==> config.mk <==
export PLATFORM = asap7
export DESIGN_NAME = instr_fetch_arbiter
export DESIGN_NICKNAME = d
export VERILOG_FILES = /design/src/rtl/proc_pkg.sv /design/src/rtl/fetch_rr_pick.sv /design/src/rtl/instr_fetch_arbiter.sv
export SDC_FILE = /design/constraint.sdc
export NUM_CORES = 1
export LEC_CHECK = 0
export BUFFER_PORTS_ARGS = -buffer_cell BUFx2_ASAP7_75t_R
export CAP_MARGIN = 20
export CORE_UTILIZATION = 50
export CORNER = TC
export CTS_BUF_LIST = BUFx16f_ASAP7_75t_R
export DETAILED_ROUTE_END_ITERATION = 10
export GPL_TIMING_DRIVEN = 0
export HOLD_SLACK_MARGIN = 10.0
export PLACE_DENSITY = 0.79
export SYNTH_ARGS = -nofsm -noshare
export SYNTH_HDL_FRONTEND = slang
export SYNTH_HIERARCHICAL = 1
export SYNTH_MINIMUM_KEEP_SIZE = 0
export SYNTH_SLANG_ARGS = --single-unit
==> constraint.sdc <==
# times in ps, capacitances in fF
create_clock -name clk -period 395 [get_ports clk]
set_input_delay 59.25 -clock clk [delete_from_list [all_inputs] [get_ports clk]]
set_output_delay 59.25 -clock clk [all_outputs]
set_load 10 [all_outputs]
==> src/rtl/proc_pkg.sv <==
// proc_pkg: definitions shared by instr_mem, the core decoder and the
// instruction fetch arbiter.
//   WIDTH_IN   default instruction address width
//   WIDTH_OUT  default instruction word width
//   OPCODE_W   opcode field width; the opcode sits in the top OPCODE_W bits
//              of an instruction word, i.e. [width_out-1 -: OPCODE_W]
//   opcode_t   opcode constants (nop, endop)
package proc_pkg;

  localparam int unsigned WIDTH_IN  = 12;
  localparam int unsigned WIDTH_OUT = 17;
  localparam int unsigned OPCODE_W  = 5;

  typedef enum logic [OPCODE_W-1:0] {
    OP_NOP   = 5'd28,
    OP_ENDOP = 5'd31
  } opcode_t;

  function automatic logic is_endop(input logic [OPCODE_W-1:0] op);
    return op == OP_ENDOP;
  endfunction

endpackage

==> src/rtl/fetch_rr_pick.sv <==
// fetch_rr_pick: combinational cyclic first-one finder.
//   eligible  in   n      request mask
//   rr_ptr    in   idx_w  index where the search starts
//   winner    out  idx_w  first set index at or after rr_ptr (wrapping)
//   found     out  1      at least one eligible bit was set
module fetch_rr_pick #(
  parameter int unsigned n     = 4,
  parameter int unsigned idx_w = 2
) (
  input  logic [n-1:0]     eligible,
  input  logic [idx_w-1:0] rr_ptr,
  output logic [idx_w-1:0] winner,
  output logic             found
);

  int unsigned       idx;
  logic [idx_w-1:0]  sel;

  always_comb begin
    winner = '0;
    found  = 1'b0;
    idx    = 0;
    sel    = '0;
    for (int unsigned k = 0; k < n; k++) begin
      idx = (32'(rr_ptr) + k) % n;
      sel = idx_w'(idx);
      if (!found && eligible[sel]) begin
        found  = 1'b1;
        winner = sel;
      end
    end
  end

endmodule

==> src/rtl/instr_fetch_arbiter.sv <==
// instr_fetch_arbiter: shares the single read port of instr_mem between
// n_cores near-lockstep cores. One fetch address is granted per cycle with
// round-robin priority; every other eligible core presenting the same
// address rides along on that grant. The registered memory word (1-cycle
// latency) is routed back two cycles after the grant.
//   clk, rst     clock, synchronous active-high reset
//   core_en      per-core participation enable
//   core_req     per-core fetch request, held until that core's core_valid
//   core_addr    flat per-core fetch addresses
//   core_instr   flat per-core last delivered instruction
//   core_valid   per-core one-cycle delivery pulse
//   core_done    per-core sticky "endop received"
//   done_all     every enabled core done (and at least one enabled)
//   mem_addr     to instr_mem.addr1
//   mem_data     from instr_mem.instr_out
module instr_fetch_arbiter
  import proc_pkg::*;
#(
  parameter int unsigned n_cores   = 4,
  parameter int unsigned width_in  = WIDTH_IN,
  parameter int unsigned width_out = WIDTH_OUT
) (
  input  logic                          clk,
  input  logic                          rst,
  input  logic [n_cores-1:0]            core_en,
  input  logic [n_cores-1:0]            core_req,
  input  logic [n_cores*width_in-1:0]   core_addr,
  output logic [n_cores*width_out-1:0]  core_instr,
  output logic [n_cores-1:0]            core_valid,
  output logic [n_cores-1:0]            core_done,
  output logic                          done_all,
  output logic [width_in-1:0]           mem_addr,
  input  logic [width_out-1:0]          mem_data
);

  localparam int unsigned idx_w = (n_cores > 1) ? $clog2(n_cores) : 1;

  logic [n_cores-1:0]  busy;
  logic [n_cores-1:0]  grant_q;
  logic [n_cores-1:0]  eligible;
  logic [n_cores-1:0]  served;
  logic [idx_w-1:0]    rr_ptr;
  logic [idx_w-1:0]    rr_next;
  logic [idx_w-1:0]    winner;
  logic                found;
  logic [width_in-1:0] win_addr;
  logic [width_in-1:0] last_addr;
  logic                data_endop;

  assign eligible = core_en & core_req & ~busy & ~core_done;

  fetch_rr_pick #(
    .n     (n_cores),
    .idx_w (idx_w)
  ) u_pick (
    .eligible (eligible),
    .rr_ptr   (rr_ptr),
    .winner   (winner),
    .found    (found)
  );

  // Broadcast: everyone eligible with the winner's address shares the grant.
  always_comb begin
    win_addr = '0;
    served   = '0;
    for (int unsigned i = 0; i < n_cores; i++) begin
      if (idx_w'(i) == winner)
        win_addr = core_addr[i*width_in +: width_in];
    end
    if (found) begin
      for (int unsigned i = 0; i < n_cores; i++) begin
        served[i] = eligible[i] &&
                    (core_addr[i*width_in +: width_in] == win_addr);
      end
    end
  end

  assign rr_next = (winner == idx_w'(n_cores - 1)) ? '0 : winner + idx_w'(1);

  // Idle cycles keep the previous address on the memory port.
  assign mem_addr = rst ? '0 : (found ? win_addr : last_addr);

  assign data_endop = is_endop(mem_data[width_out-1 -: OPCODE_W]);

  always_ff @(posedge clk) begin
    if (rst) begin
      busy       <= '0;
      grant_q    <= '0;
      rr_ptr     <= '0;
      last_addr  <= '0;
      core_instr <= '0;
      core_valid <= '0;
      core_done  <= '0;
      done_all   <= 1'b0;
    end else begin
      if (found) begin
        rr_ptr    <= rr_next;
        last_addr <= win_addr;
      end
      // served is empty without a grant, so grant_q clears on idle cycles.
      grant_q <= served;
      // Bits being set (served) are never busy, bits being cleared (grant_q)
      // are always busy, so the two updates never collide.
      busy       <= (busy & ~grant_q) | served;
      core_valid <= grant_q;
      if (data_endop)
        core_done <= core_done | grant_q;
      for (int unsigned i = 0; i < n_cores; i++) begin
        if (grant_q[i])
          core_instr[i*width_out +: width_out] <= mem_data;
      end
      done_all <= (core_en != '0) && ((core_en & ~core_done) == '0);
    end
  end

endmodule

# Word-level counts from Yosys, hierarchy flattened
# Index checks and enable logic that the tools add are counted.
totals:
  register_bits: 99
classes:
  n_lt_le_gt_ge: 4
  n_reduce_logical: 14
  n_mux: 24
  add_sub_neg: 4
  eq_ne: 9
  bitwise: 10
ops:
  columns: ["operator", "n"]
  rows:
  - ["12-bit 2-to-1 mux", 6]
  - ["12-bit == test", 4]
  - ["4-bit bitwise AND", 5]
  - ["2-bit by 3-bit < comparator with 1-bit output, second input constant", 4]
  - ["4-bit NOT", 3]
  - ["2-bit 2-to-1 mux", 5]
  - ["1-bit binary-select mux with 2-bit select", 4]
  - ["1-bit logical AND", 8]
  - ["1-bit 2-to-1 mux", 8]
  - ["4-bit OR", 2]
  - ["5-bit == test, second input constant", 1]
  - ["2-bit by 1-bit adder with 2-bit output, second input constant", 2]
  - ["2-bit adder, second input constant", 2]
  - ["2-bit == test, first input constant", 2]
  - ["4-bit zero test", 1]
  - ["4-bit 2-to-1 mux", 1]
  - ["4-bit nonzero test", 1]
  - ["1-bit zero test", 3]
  - ["1-bit by 2-bit == test with 1-bit output, first input constant", 1]
  - ["2-bit == test, second input constant", 1]
  - ["2-bit zero test", 1]

# Logic depth before layout (Yosys ltp)
# Gate-level depths: netlist of run 1.
logic_depth:
  ltp_word: 24
  ltp_mapped: 12
  ltp_nobuf: 10

# Cells and area by module
# The synthesis of run 1 kept the hierarchy.
by_module_without_submodules:
  columns: ["mod", "area_each_um2", "n_inst", "cells_each"]
  rows:
  - ["instr_fetch_arbiter", 88.982, 1, 720]
  - ["fetch_rr_pick", 1.196, 1, 13]

# Worst setup path after synthesis of run 1
# No wires, ideal clock.
synth_timing:
  kind: "reg-to-output"
  start: "register core_done[2]"
  end: "output port mem_addr[1]"
  required_time_ps: 335.8
  path_stages_with_launch: 13
  slack_ps: -56.8
  n_path_buf: 4
  arrival_ps: 392.6
  path_cell_list: "DFFHQNx1 > AND4x1 > INVx1 > AO21x1 > AOI22x1 > BUFx12f > BUFx6f > BUFx3 > BUFx4f > NAND2x1 > OA211x2 > OA21x2 > AOI211x1"
synth_via:
  elab_chain_cells: 21
  elab_cells_between_ends: 34
  classes_between: "3 x eq/ne; 22 x mux; 2 x bitwise; 7 x reduce/logical"
synth_lines:
  columns: ["item", "line_no", "text"]
  rows:
  - ["start: declaration", "instr_fetch_arbiter.sv:30", "output logic [n_cores-1:0] core_done,"]
  - ["start signal: assignment", "instr_fetch_arbiter.sv:107", "core_done <= core_done | grant_q;"]
  - ["4-bit NOT *", "instr_fetch_arbiter.sv:50", "assign eligible = core_en & core_req & ~busy & ~core_done;"]
  - ["4-bit bitwise AND *", "instr_fetch_arbiter.sv:50", null]
  - ["named net eligible[2]", "instr_fetch_arbiter.sv:40", "logic [n_cores-1:0] eligible;"]
  - ["1-bit binary-select mux with 2-bit select", "fetch_rr_pick.sv:27", "if (!found && eligible[sel]) begin"]
  - ["1-bit 2-to-1 mux (implied by the code)", "fetch_rr_pick.sv:27", null]
  - ["1-bit 2-to-1 mux", "fetch_rr_pick.sv:27", null]
  - ["1-bit zero test", "fetch_rr_pick.sv:27", null]
  - ["1-bit logical AND", "fetch_rr_pick.sv:27", null]
  - ["[... 4 more ...]", null, null]
  - ["1-bit zero test", "fetch_rr_pick.sv:27", null]
  - ["1-bit logical AND", "fetch_rr_pick.sv:27", null]
  - ["2-bit 2-to-1 mux *", "fetch_rr_pick.sv:27", null]
  - ["named net winner[1]", "instr_fetch_arbiter.sv:44", "logic [idx_w-1:0] winner;"]
  - ["2-bit zero test", "instr_fetch_arbiter.sv:67", "if (idx_w'(i) == winner)"]
  - ["12-bit 2-to-1 mux (3 in series)", "instr_fetch_arbiter.sv:67", null]
  - ["12-bit 2-to-1 mux *", "instr_fetch_arbiter.sv:67", null]
  - ["12-bit 2-to-1 mux * (2 in series)", null, null]
  - ["end: declaration", "instr_fetch_arbiter.sv:32", "output logic [width_in-1:0] mem_addr,"]
# Mark *: on every way through the listed nets, which the timed path passes. The rest lies on a longest branch. The select of a mux whose other input is x is not followed.

# Worst setup path after layout of run 1
layout_timing:
  start: "register busy[2]"
  end: "output port mem_addr[2]"
layout_via:
  elab_chain_cells: 22
  elab_cells_between_ends: 35
  classes_between: "3 x eq/ne; 22 x mux; 3 x bitwise; 7 x reduce/logical"
layout_lines:
  columns: ["item", "line_no", "text"]
  rows:
  - ["start: declaration", "instr_fetch_arbiter.sv:38", "logic [n_cores-1:0] busy;"]
  - ["start signal: assignment", "instr_fetch_arbiter.sv:104", "busy <= (busy & ~grant_q) | served;"]
  - ["4-bit NOT *", "instr_fetch_arbiter.sv:50", null]
  - ["4-bit bitwise AND * (2 in series)", "instr_fetch_arbiter.sv:50", null]
  - ["named net eligible[2]", "instr_fetch_arbiter.sv:40", null]
  - ["1-bit binary-select mux with 2-bit select", "fetch_rr_pick.sv:27", null]
  - ["1-bit 2-to-1 mux (implied by the code)", "fetch_rr_pick.sv:27", null]
  - ["1-bit 2-to-1 mux", "fetch_rr_pick.sv:27", null]
  - ["1-bit zero test", "fetch_rr_pick.sv:27", null]
  - ["1-bit logical AND", "fetch_rr_pick.sv:27", null]
  - ["[... 4 more ...]", null, null]
  - ["1-bit zero test", "fetch_rr_pick.sv:27", null]
  - ["1-bit logical AND", "fetch_rr_pick.sv:27", null]
  - ["2-bit 2-to-1 mux *", "fetch_rr_pick.sv:27", null]
  - ["named net winner[1]", "instr_fetch_arbiter.sv:44", null]
  - ["2-bit zero test", "instr_fetch_arbiter.sv:67", null]
  - ["12-bit 2-to-1 mux (3 in series)", "instr_fetch_arbiter.sv:67", null]
  - ["12-bit 2-to-1 mux *", "instr_fetch_arbiter.sv:67", null]
  - ["12-bit 2-to-1 mux * (2 in series)", null, null]
# Marks and branches as above.

==> run metrics, run 1 <==
Compound-Gate Fraction of Synth Area=24.62%; worst r2r path cells=16; Switching Share=31.07%; via count=7608; Slew Limit Headroom=69.17%; Remaining Overflow, GRT=0; pin count of the biggest net entering global routing=20; Final Net Count=~1100; Post-Syn Area=roughly 90 um2; Yosys reg bits=99; Hold Buf Count CTS=0; ANT cells=0; Worst Setup Start Kind=register; WHS=30.69 ps; largest family of logic cells by synthesized area=compound AO/OA/AOI/OAI gates; CTS root buf=BUFx16f; status=finished with violations; max frequency=2.072 GHz; final total power=0.0009619 W; final setup violation count=20; sequential power share=32.6%; crit share post-route=122.2%; synthesized net count=between 800 and 900; DRT iter0 DRCs=just under 200; Max Root-Sink Buffers=2; DR WL/cell=2.271 um; Adder-Cell Fraction of Synth Area=0%; FP Rows=49; Post-DP HPWL=1812 um; Final min period=about 480 ps; synth-to-layout area growth=32.43%; CTS tree=built; setup repair after global routing missed its margin=true; CP Capture Type=output port; max-slew violations=0; critical path class=reg -> out; Worst Hold Path EP=core_valid[3]; WP data required=~340 ps; Area after DPL=105.6 um2; Sw Pwr=0.0002989 W; R2R Setup Slk=-48 ps; violated checks=negative setup slack; reg2reg end=grant_q[1]; Total Routing Usage GR=12.10%; hold crit path type=in -> reg; Peak VDD IR=0.003329 V; commonest non-fill, non-tap cells in the layout=BUFx2 (179), INVx1 (118), NAND2x1 (103); Synth Instances=733; Final Hold Fails=0; post-synthesis sequential area ratio=32.01%; TritonCTS Buffers=9; Vias/cell=roughly 7; chip height=15.43 um; port bufs=162; Clk pwr share=31.6%; # DRC=0; vias in the first global route=6872; Reg2Reg Launch Point=core_done[0]; Slew @ Worst Pin=a little under 100 ps; initial core utilization=about half; Antenna Nets Post-Route=0; worst skew pair latency=between 50 and 60 ps; Max Fanout on Critical Path=5; syn avg cell area=roughly 0.12 um2; post-route cell area=119.4 um2; clock sinks=between 90 and 100; die width=15.43 um; count of different cell masters after synthesis=42; skew final=4.626 ps; Worst Hold Depth=2; worst path arrival time=423 ps; XOR/XNOR share of the synthesized area=between 10% and 20%; Lkg Pwr=119.8 nW; P per Cell Area=8054 nW/um2; Pre-antenna DRT Iters=4; Max Cap Viol=0; Worst-path clk slew=13 ps; total routed wirelength=2453 um; combinational share of power=between 30 and 40%; YS warnings=33; Int Power=~0.00066 W; share of layout cells above drive strength 1=between 50 and 60%; Core ar.=177.2 um2; first-pass GRT wire length=3639 um; simple logic cell fraction of the synthesized area=about a fifth; Worst Slack Setup Final=-87.52 ps; htree depth=3; # IOs=164; die footprint=about 240 um2; Worst Min Path Start=rst; RePlAce Congestion=approximately 0.60; commonest non-fill, non-tap cell in the layout=BUFx2
==> Yosys cell counts (all sizes together) <==
master / instances / share of area, %
XOR2: 28 / 5.0
AOI211: 5 / 0.97
NAND3: 1 / 0.18
NOR2: 19 / 1.9
OAI21: 1 / 0.13
OA221: 2 / 0.52
AOI22: 4 / 0.65
DFFHQN: 99 / 32
OR4: 4 / 0.45
OR3: 19 / 1.8
AOI221: 2 / 0.45
AOI21: 7 / 0.91
AND2: 26 / 2.7
OA21: 19 / 2.2
OA22: 2 / 0.32
AO31: 1 / 0.26
AO22: 1 / 0.15
AO32: 4 / 0.55
OA211: 102 / 13
AND4: 13 / 1.5
XNOR2: 38 / 6.8
BUF: 47 / 4.9
AO21: 40 / 3.9
AND3: 8 / 0.81
INV: 122 / 6.0
NAND2: 107 / 10
AO221: 3 / 0.49
OR2: 6 / 0.58
AND5: 3 / 0.39
==> layout make-up <==
type	instances	area, um2
repair buffers	233	20.00
inverters	122	5.453
clock buffers	9	2.887
flip-flops and latches	99	28.87
well taps	98	2.858
clock inverters	7	1.021
multi-input cells	465	52.52
fillers	901	57.75
plain buffers	47	5.817
==> how the worst max path moves through the flow <==
stage	endpoint	slack, ps	from	cells past startpoint
floorplan	mem_addr[1]	-38	core_done[2]	12
global placement	mem_addr[8]	-79	core_en[3]	13
detailed placement	mem_addr[8]	-78	core_en[3]	13
CTS	mem_addr[2]	-82	core_done[2]	13
global route	mem_addr[2]	-98	core_done[2]	13
finish	mem_addr[2]	-88	busy[2]	13
==> critical path, stage by stage (launching register included) <==
cell	delay, ps
DFFHQNx1	56
AND4x2	44
INVx1	11
AO21x1	24
AOI22x1	21
BUFx12	31
BUFx12f	19
BUFx12f	17
NAND2x2	8
OA211x2	39
AO21x2	31
NAND2x1	11
OA211x2	32
BUFx6f	24
==> flip-flops by register name, indices dropped and copies added (netlist names) <==
name        cells
core_done       4
core_instr     68
last_addr      12
busy            4
grant_q         4
core_valid      4
done_all        1
rr_ptr          2
==> kinds of logic (layout without fill, tap and decap cells) <==
family                    after synthesis  count (layout)
DFF                                    99              99
buffers and inverters                 169             418
and+or+nand+nor                       206             206
AOI/OAI and AO/OA                     193             193
xor gates and xnor gates               66              66
==> power by group through the flow <==
stage                     Combinational (W)  Clock, W  Sequential (W)
after detailed placement           0.000272         0        0.000322
after CTS                          0.000320  0.000303        0.000314
after global placement             0.000271         0        0.000322
after global routing               0.000353  0.000313        0.000314
after floorplan                    0.000215         0        0.000322
final                              0.000344  0.000304        0.000314
==> timing repair <==
| action | CTS | global route |
|---|---|---|
| cloned | 2 | 1 |
| setup buffers | 45 | 25 |
| setup endpoints to repair | 20 | 20 |
| gates resized for setup | 78 | 11 |
| pin swaps | 43 | 19 |
==> per-stage QoR <==
| step | setup slack, ps | instances | TNS, ps | util [%] |
|---|---|---|---|---|
| floorplan | -38.18 | 733 | -76.46 | - |
| global placement | -78.82 | 993 | -992.6 | 59.60 |
| detailed placement | -77.95 | 993 | -987.2 | 59.60 |
| CTS | -81.77 | 1056 | -1001 | 65.88 |
| global route | -97.79 | 1080 | -1363 | 67.40 |
| finish | -87.52 | 1080 | -1188 | 67.40 |
==> layer usage <==
metal / track usage (%) / part of all wire (%) / wire length, um / up-vias
M7: 0 / 0 / 0 / -
M5: 3.473 / 3.8 / 93 / 4
M6: 0 / 0.041 / 1 / 0
M3: 23.92 / 47 / 1162 / 604
M2: 27.44 / 35 / 868 / 3983
M1: - / - / - / 2918
M4: 3.994 / 13 / 326 / 99
(Power assumes the default switching activity.)
==> run 2: changes to the inputs <==
--- a/config.mk
+++ b/config.mk
@@ -9,7 +9,7 @@
 export CAP_MARGIN = 20
 export CORE_UTILIZATION = 50
 export CORNER = TC
-export CTS_BUF_LIST = BUFx16f_ASAP7_75t_R
+export CTS_BUF_LIST = BUFx4_ASAP7_75t_R BUFx8_ASAP7_75t_R BUFx16f_ASAP7_75t_R
 export DETAILED_ROUTE_END_ITERATION = 10
 export GPL_TIMING_DRIVEN = 0
 export HOLD_SLACK_MARGIN = 10.0
==> run 2 against run 1 <==
Effect of this change:
- the run still ends with negative setup slack unresolved
- combinational power down 3%
- critical path type unchanged
- routed wire length down 2.2%
- setup slack worse by 24 ps
- flip-flop and latch count unchanged
- die area unchanged
- first-iteration DRC count up 3.6%
- critical endpoint is now mem_addr[9]
- final area down 2.9%
- utilization down 1.9 points
==> run metrics, run 2 (synthesis gave the netlist of run 1 again) <==
Final Hold Fails=0 (unchanged); worst skew pair latency=68 ps (+17 ps); Antenna Nets Post-Route=0 (unchanged); Post-DP HPWL=1812 um (unchanged); Worst Hold Path EP=core_done[3]; status=finished with violations; Worst Min Path Start=mem_data[16]; WP data required=336 ps (about the same); M3 routed WL=1127 um (-3.0%); clock sinks=99 (unchanged); hold crit path type=in -> reg; port bufs=162 (unchanged); chip height=15.43 um (unchanged); max reg flops=68 (unchanged); # IOs=164 (unchanged); setup TNS=-1463 ps (-274.5 ps); Worst path depth=13 (unchanged); CP Cell Sequence=AND4x2, AO21x1, AO21x1, AOI22x1, BUFx12, BUFx12f, BUFx12f, NAND2x2, OA211x2, AO21x2, NAND2x1, OA211x2, BUFx6f; max frequency=1.973 GHz (-4.8%); post-route cell area=116.0 um2 (-2.9%); Fill cells=960 (+6.5%); ANT cells=0 (unchanged); vias in the first global route=6915 (+0.63%); worst r2r path cells=15 (-1); pin count of the biggest net entering global routing=20 (unchanged); initial core utilization=50.90% (unchanged); Crit-path slowest cell=DFFHQNx1; CTS root buf=BUFx4; Max Cap Viol=0 (unchanged); htree depth=3 (unchanged); # DRC=0 (unchanged); area occupied by multi-input gates=52.34 um2 (-0.33%); crit share post-route=128.3% (+6.1 points); delay-heaviest family, CP=compound AO/OA/AOI/OAI gates; Max Root-Sink Buffers=2 (unchanged); Top reg by flops=core_instr; post-layout util=65.46% (-1.9 points); total routed wirelength=2398 um (-2.2%); max incr delay on CP=59 ps (+3 ps); CTS tree=built; setup repair after global routing missed its margin=true; Final Net Count=1040 (-1.1%); DRT M2 WL=837 um (-3.6%); Max Fanout on Critical Path=6 (+1); Lkg Pwr=114.2 nW (-4.6%); RePlAce Congestion=0.6024 (unchanged); Final min period=506.8 ps (+24.26 ps); max-slew violations=0 (unchanged); pre-CTS setup slack=-77.95 ps (unchanged); Reg2Reg Launch Point=core_done[1]; final setup violation count=20 (unchanged); violated checks=negative setup slack; DRT iter0 DRCs=202 (+3.6%); M4 wire length=341 um (+4.6%); commonest non-fill, non-tap cell in the layout=BUFx2; R2R Setup Slk=-40 ps (+8 ps); CP Buf/Inv Count=4 (-1); Worst Setup Start Kind=register; Core ar.=177.2 um2 (unchanged); FP Rows=49 (unchanged); synth-to-layout area growth=28.62%; Vias/cell=7.050 (about the same); die width=15.43 um (unchanged); Peak VDD IR=0.002252 V (-32%); Worst-path clk slew=32 ps (+18 ps); critical path class=reg -> out; share of layout cells above drive strength 1=54.64% (-0.86 points); die footprint=238.1 um2 (unchanged); Slew Limit Headroom=70.48% (+1.3 points); TritonCTS Buffers=9 (unchanged); reg2reg end=grant_q[1]; worst path arrival time=448 ps (+24 ps); P per Cell Area=6991 nW/um2 (-13%); Pre-antenna DRT Iters=4 (unchanged); Storage cell area=28.87 um2 (unchanged); Area after DPL=105.6 um2 (unchanged); Total Routing Usage GR=12.09% (about the same); skew final=5.312 ps (+0.6861 ps); Slew @ Worst Pin=94.45 ps (-4.214 ps); DR WL/cell=2.245 um (-1.1%); via count=7529 (-1.0%); Worst Slack Setup Final=-111.8 ps (-24.26 ps); biggest regs=core_instr (68), last_addr (12); Worst Hold Depth=2 (unchanged); commonest non-fill, non-tap cells in the layout=BUFx2 (181), INVx1 (118), NAND2x1 (105); first-pass GRT wire length=3634 um (-0.14%); CP Capture Type=output port; Remaining Overflow, GRT=0 (unchanged)
## run 2: worst register-to-register path: stages, from the launching register on
cell      delay [ps]
DFFHQNx1          60
AND4x2            49
AO21x1            22
AO21x1            20
AOI22x1           17
BUFx12            33
BUFx12f           23
BUFx3             20
BUFx6f            16
NAND2x1            8
OA211x2           33
NOR2x2            12
BUFx3             19
XNOR2x2           29
AND4x1            34
AND3x2            31
## run 2: what timing repair did
item                       CTS  global route
gates cloned                 3             0
gates resized for setup     79             7
hold buffers                 2             0
setup buffers               49             7
hold endpoints to repair     2             0
setup endpoints to repair   20            20
pin swaps                   38            21
## run 2: cell type report
class / count / area share, %
clock inverters: 7 / 0.8799
well taps: 98 / 2.464
inverters: 122 / 4.701
flip-flops and latches: 99 / 24.89
plain buffers: 47 / 4.991
repair buffers: 221 / 16.15
clock buffers: 9 / 0.7920
multi-input cells: 465 / 45.13
## run 2: worst max-delay path by stage
stage,startpoint,endpoint,slack [ps]
after detailed placement,core_en[3],mem_addr[8],-78
after CTS,busy[0],mem_addr[9],-107
after floorplan,core_done[2],mem_addr[1],-38
after global routing,core_done[1],mem_addr[9],-123
after global placement,core_en[3],mem_addr[8],-79
final,core_done[1],mem_addr[9],-112
## run 2: per-layer routing
layer / share of wire (%) / up-vias / track usage [%]
M4: 14 / 104 / 4.108
M6: 0 / 0 / 0
M2: 35 / 3872 / 27.25
M3: 47 / 658 / 23.88
M5: 3.8 / 0 / 3.592
M1: - / 2895 / -
M7: 0 / - / 0
## run 2: metrics by stage
stage | hold WS [ps] | total power (W) | instances
2_1_floorplan | 56.74 | 0.0005368 | 733
3_3_place_gp | 59.03 | 0.0005935 | 993
3_5_place_dp | 59.08 | 0.0005940 | 993
4_1_cts | 17.49 | 0.0008018 | 1063
5_1_grt | 15.63 | 0.0008297 | 1068
6_report | 19.62 | 0.0008109 | 1068
## run 2: where the power goes
| group | internal, W | total, W | switching (W) |
|---|---|---|---|
| clock | 0.0000544 | 0.000170 | 0.000116 |
| combinational | 0.000175 | 0.000332 | 0.000157 |
| sequential | 0.000306 | 0.000309 | 0.00000314 |
| total | 0.000535 | 0.000811 | 0.000276 |
==> run 3: changes to the inputs <==
--- a/config.mk
+++ b/config.mk
@@ -7,15 +7,12 @@
 export LEC_CHECK = 0
 export BUFFER_PORTS_ARGS = -buffer_cell BUFx2_ASAP7_75t_R
 export CAP_MARGIN = 20
-export CORE_UTILIZATION = 50
+export CORE_UTILIZATION = 34
 export CORNER = TC
 export CTS_BUF_LIST = BUFx4_ASAP7_75t_R BUFx8_ASAP7_75t_R BUFx16f_ASAP7_75t_R
 export DETAILED_ROUTE_END_ITERATION = 10
 export GPL_TIMING_DRIVEN = 0
 export HOLD_SLACK_MARGIN = 10.0
-export PLACE_DENSITY = 0.79
 export SYNTH_ARGS = -nofsm -noshare
 export SYNTH_HDL_FRONTEND = slang
-export SYNTH_HIERARCHICAL = 1
-export SYNTH_MINIMUM_KEEP_SIZE = 0
 export SYNTH_SLANG_ARGS = --single-unit
==> run 3 against run 2 <==
Effect of this change:
- synthesized cell count decreased by 18%
- sequential share of layout area is 3.6 points higher
- cell count shrank 12%
- the flow still finishes with violations (negative setup slack)
- final area is 13% lower
- combinational power fell by 20%
- highest routed layer unchanged
- largest cell class unchanged
- fmax increased by 8.5%
- clock power increased by 7%
- global-route usage fell by 3.6 points
- area after synthesis is 15% lower
==> run metrics, run 3 <==
post-synthesis sequential area ratio=37.46% (+5.4 points); fraction of registers with async set/reset=0% (unchanged); Core ar.=222.9 um2 (+26%); Vias/cell=6.666 (-5.4%); placed insts=872 (-12%); Hold Buf Count CTS=0 (-2); R2R Setup Slk=-26 ps (+14 ps); post-layout util=45.43% (-20 points); CTS tree=built; setup repair after global routing missed its margin=true; Total Routing Usage GR=8.471% (-3.6 points); chip height=17.06 um (+11%); Post-DP HPWL=1577 um (-13%); ANT cells=0 (unchanged); P per Cell Area=7429 nW/um2 (+6.3%); commonest non-fill, non-tap cells in the layout=BUFx2 (176), DFFHQNx1 (99), INVx1 (87); Adder-Cell Fraction of Synth Area=0% (unchanged); share of layout cells above drive strength 1=52.61% (-2.0 points); Yosys top cell area share=37.46% (+5.4 points); Reg2Reg Launch Point=core_done[1]; Slew @ Worst Pin=76.68 ps (-17.77 ps); violated checks=negative setup slack; via count=6233 (-17%); DR WL/cell=2.211 um (-1.5%); Layout Cells excl Fill=935 (-12%); max-slew violations=0 (unchanged); count leader, synth=DFFHQNx1; Antenna Nets Post-Route=0 (unchanged); htree depth=3 (unchanged); Worst Min Path Start=rst; first-pass GRT wire length=3031 um (-17%); Final Hold Fails=0 (unchanged); max frequency=2.141 GHz (+8.5%); Yosys reg bits=99 (unchanged); clock sinks=99 (unchanged); final setup violation count=18 (-10%); Lkg Pwr=97.53 nW (-15%); Worst Hold Depth=2 (unchanged); # IOs=164 (unchanged); Max Fanout on Critical Path=6 (unchanged); simple logic cell fraction of the synthesized area=21.89% (+1.2 points); Peak VDD IR=0.002082 V (-7.5%); hold crit path type=in -> reg; Max Cap Viol=0 (unchanged); synthesized net count=675 (-16%); TritonCTS Buffers=9 (unchanged); Max Root-Sink Buffers=2 (unchanged); Slew Limit Headroom=76.04% (+5.6 points); top post-synthesis cells by area=DFFHQNx1 (37%), OA211x2 (11%), NAND2x1 (8.6%); total routed wirelength=2067 um (-14%); YS warnings=1 (-97%); reg2reg end=busy[0]; Worst Slack Setup Final=-72.17 ps (+39.62 ps); worst r2r path cells=13 (-2); Compound-Gate Fraction of Synth Area=24.44% (-0.18 points); Synth Instances=600 (-18%); Top reg by flops=core_instr; critical path class=reg -> out; # DRC=0 (unchanged); RePlAce Congestion=0.5495 (-8.8%); largest family of logic cells by synthesized area=compound AO/OA/AOI/OAI gates; Pre-antenna DRT Iters=4 (unchanged); die footprint=290.9 um2 (+22%); crit share post-route=118.3% (-10 points); biggest regs=core_instr (68), last_addr (12); skew final=5.591 ps (+0.2790 ps); die width=17.06 um (+11%); port bufs=162 (unchanged); pin count of the biggest net entering global routing=21 (+5.0%); WP data required=336 ps (about the same); FP Rows=55 (+12%); Crit-path slowest cell=DFFHQNx1; synth-to-layout area growth=31.42%; setup TNS=-877.6 ps (+585.0 ps); initial core utilization=34.57% (-16 points); Worst Hold Path EP=core_valid[3]; Synth area leader=DFFHQNx1; worst path arrival time=408 ps (-40 ps); DRT iter0 DRCs=103 (-49%); CP Cell Sequence=AND4x1, BUFx6f, OR3x2, OAI21x1, NAND2x2, BUFx6f, AO221x2, AND2x4, AO21x1, AND2x2, BUFx6f; commonest non-fill, non-tap cell in the layout=BUFx2; CP dominant cell by count=BUFx6f; syn avg cell area=0.1284 um2 (+4.4%); max reg flops=68 (unchanged); Final min period=467.2 ps (-39.62 ps); status=finished with violations; vias in the first global route=5640 (-18%); Worst Setup Start Kind=register; worst skew pair latency=68 ps (about the same); XOR/XNOR share of the synthesized area=7.321% (-4.4 points); max incr delay on CP=59 ps (about the same); synth cell count leaders=DFFHQNx1 (99), INVx1 (87), NAND2x1 (76); Remaining Overflow, GRT=0 (unchanged); Final Net Count=895 (-14%); top_reg_cell synth=DFFHQNx1; Worst-path clk slew=35 ps (+3 ps); CTS root buf=BUFx4; Post-Syn Area=77.07 um2 (-15%); CP Capture Type=output port; count of different cell masters after synthesis=34 (-19%)
-- run 3: final cells by class --
cell class | instances | area [um2]
buffer | 37 | 3.324
clock buffer | 9 | 0.9185
clock inverter | 7 | 1.735
fill | 1181 | 121.6
inverter | 87 | 3.805
multi-input combinational | 377 | 41.99
sequential | 99 | 28.87
tap | 110 | 3.208
timing repair buffer | 209 | 17.44
-- run 3: worst max path at each step --
stage,end,from,slack [ps],cells after the start
finish,mem_addr[11],busy[1],-72,11
global route,mem_addr[11],busy[1],-86,11
floorplan,mem_addr[1],core_done[3],-5,9
global placement,mem_addr[1],core_en[3],-74,11
detailed placement,mem_addr[1],core_en[3],-72,11
CTS,mem_addr[11],busy[1],-72,11
-- run 3: routing by layer --
metal	global-route usage (%)	wire, um
M2	20.69	857
M3	15.55	915
M4	2.465	205
M5	2.866	88
M6	0	0
M7	0	0
-- run 3: metrics by stage --
step | instance area [um2] | total power (W) | hold slack, ps | setup WS [ps]
final | 101.3 | 0.0007525 | 14.34 | -72.17
after global routing | 101.3 | 0.0007724 | 10.43 | -86.04
after CTS | 100.2 | 0.0007450 | 13.36 | -72.44
after detailed placement | 92.15 | 0.0005327 | 69.95 | -72.39
after global placement | 92.15 | 0.0005328 | 69.76 | -74.39
after floorplan | 77.13 | 0.0004888 | 67.94 | -4.556
-- run 3: worst max-delay path: cells and delay by family (launching register included) --
kind / cells / cell delay [ps]
buffers and inverters: 3 / 68
AOI/OAI and AO/OA: 3 / 83
DFF: 1 / 59
and+or+nand+nor: 5 / 125
-- run 3: cells by family after synthesis --
family,after synthesis
xor+xnor,35
flops,99
compound gates,157
buf+inv,124
simple gates,185
-- run 3: repair_timing --
action	CTS	global route
gates resized for setup	50	14
setup buffers	41	6
setup endpoints to repair	20	20
cloned	2	0
pin swaps	24	29
-- run 3: power by group --
part	internal (W)	leakage (nW)	switching (W)
combinational	0.000140	73.5	0.000124
sequential	0.000303	21.7	0.00000284
clock	0.0000574	2.32	0.000124
total	0.000501	97.5	0.000252
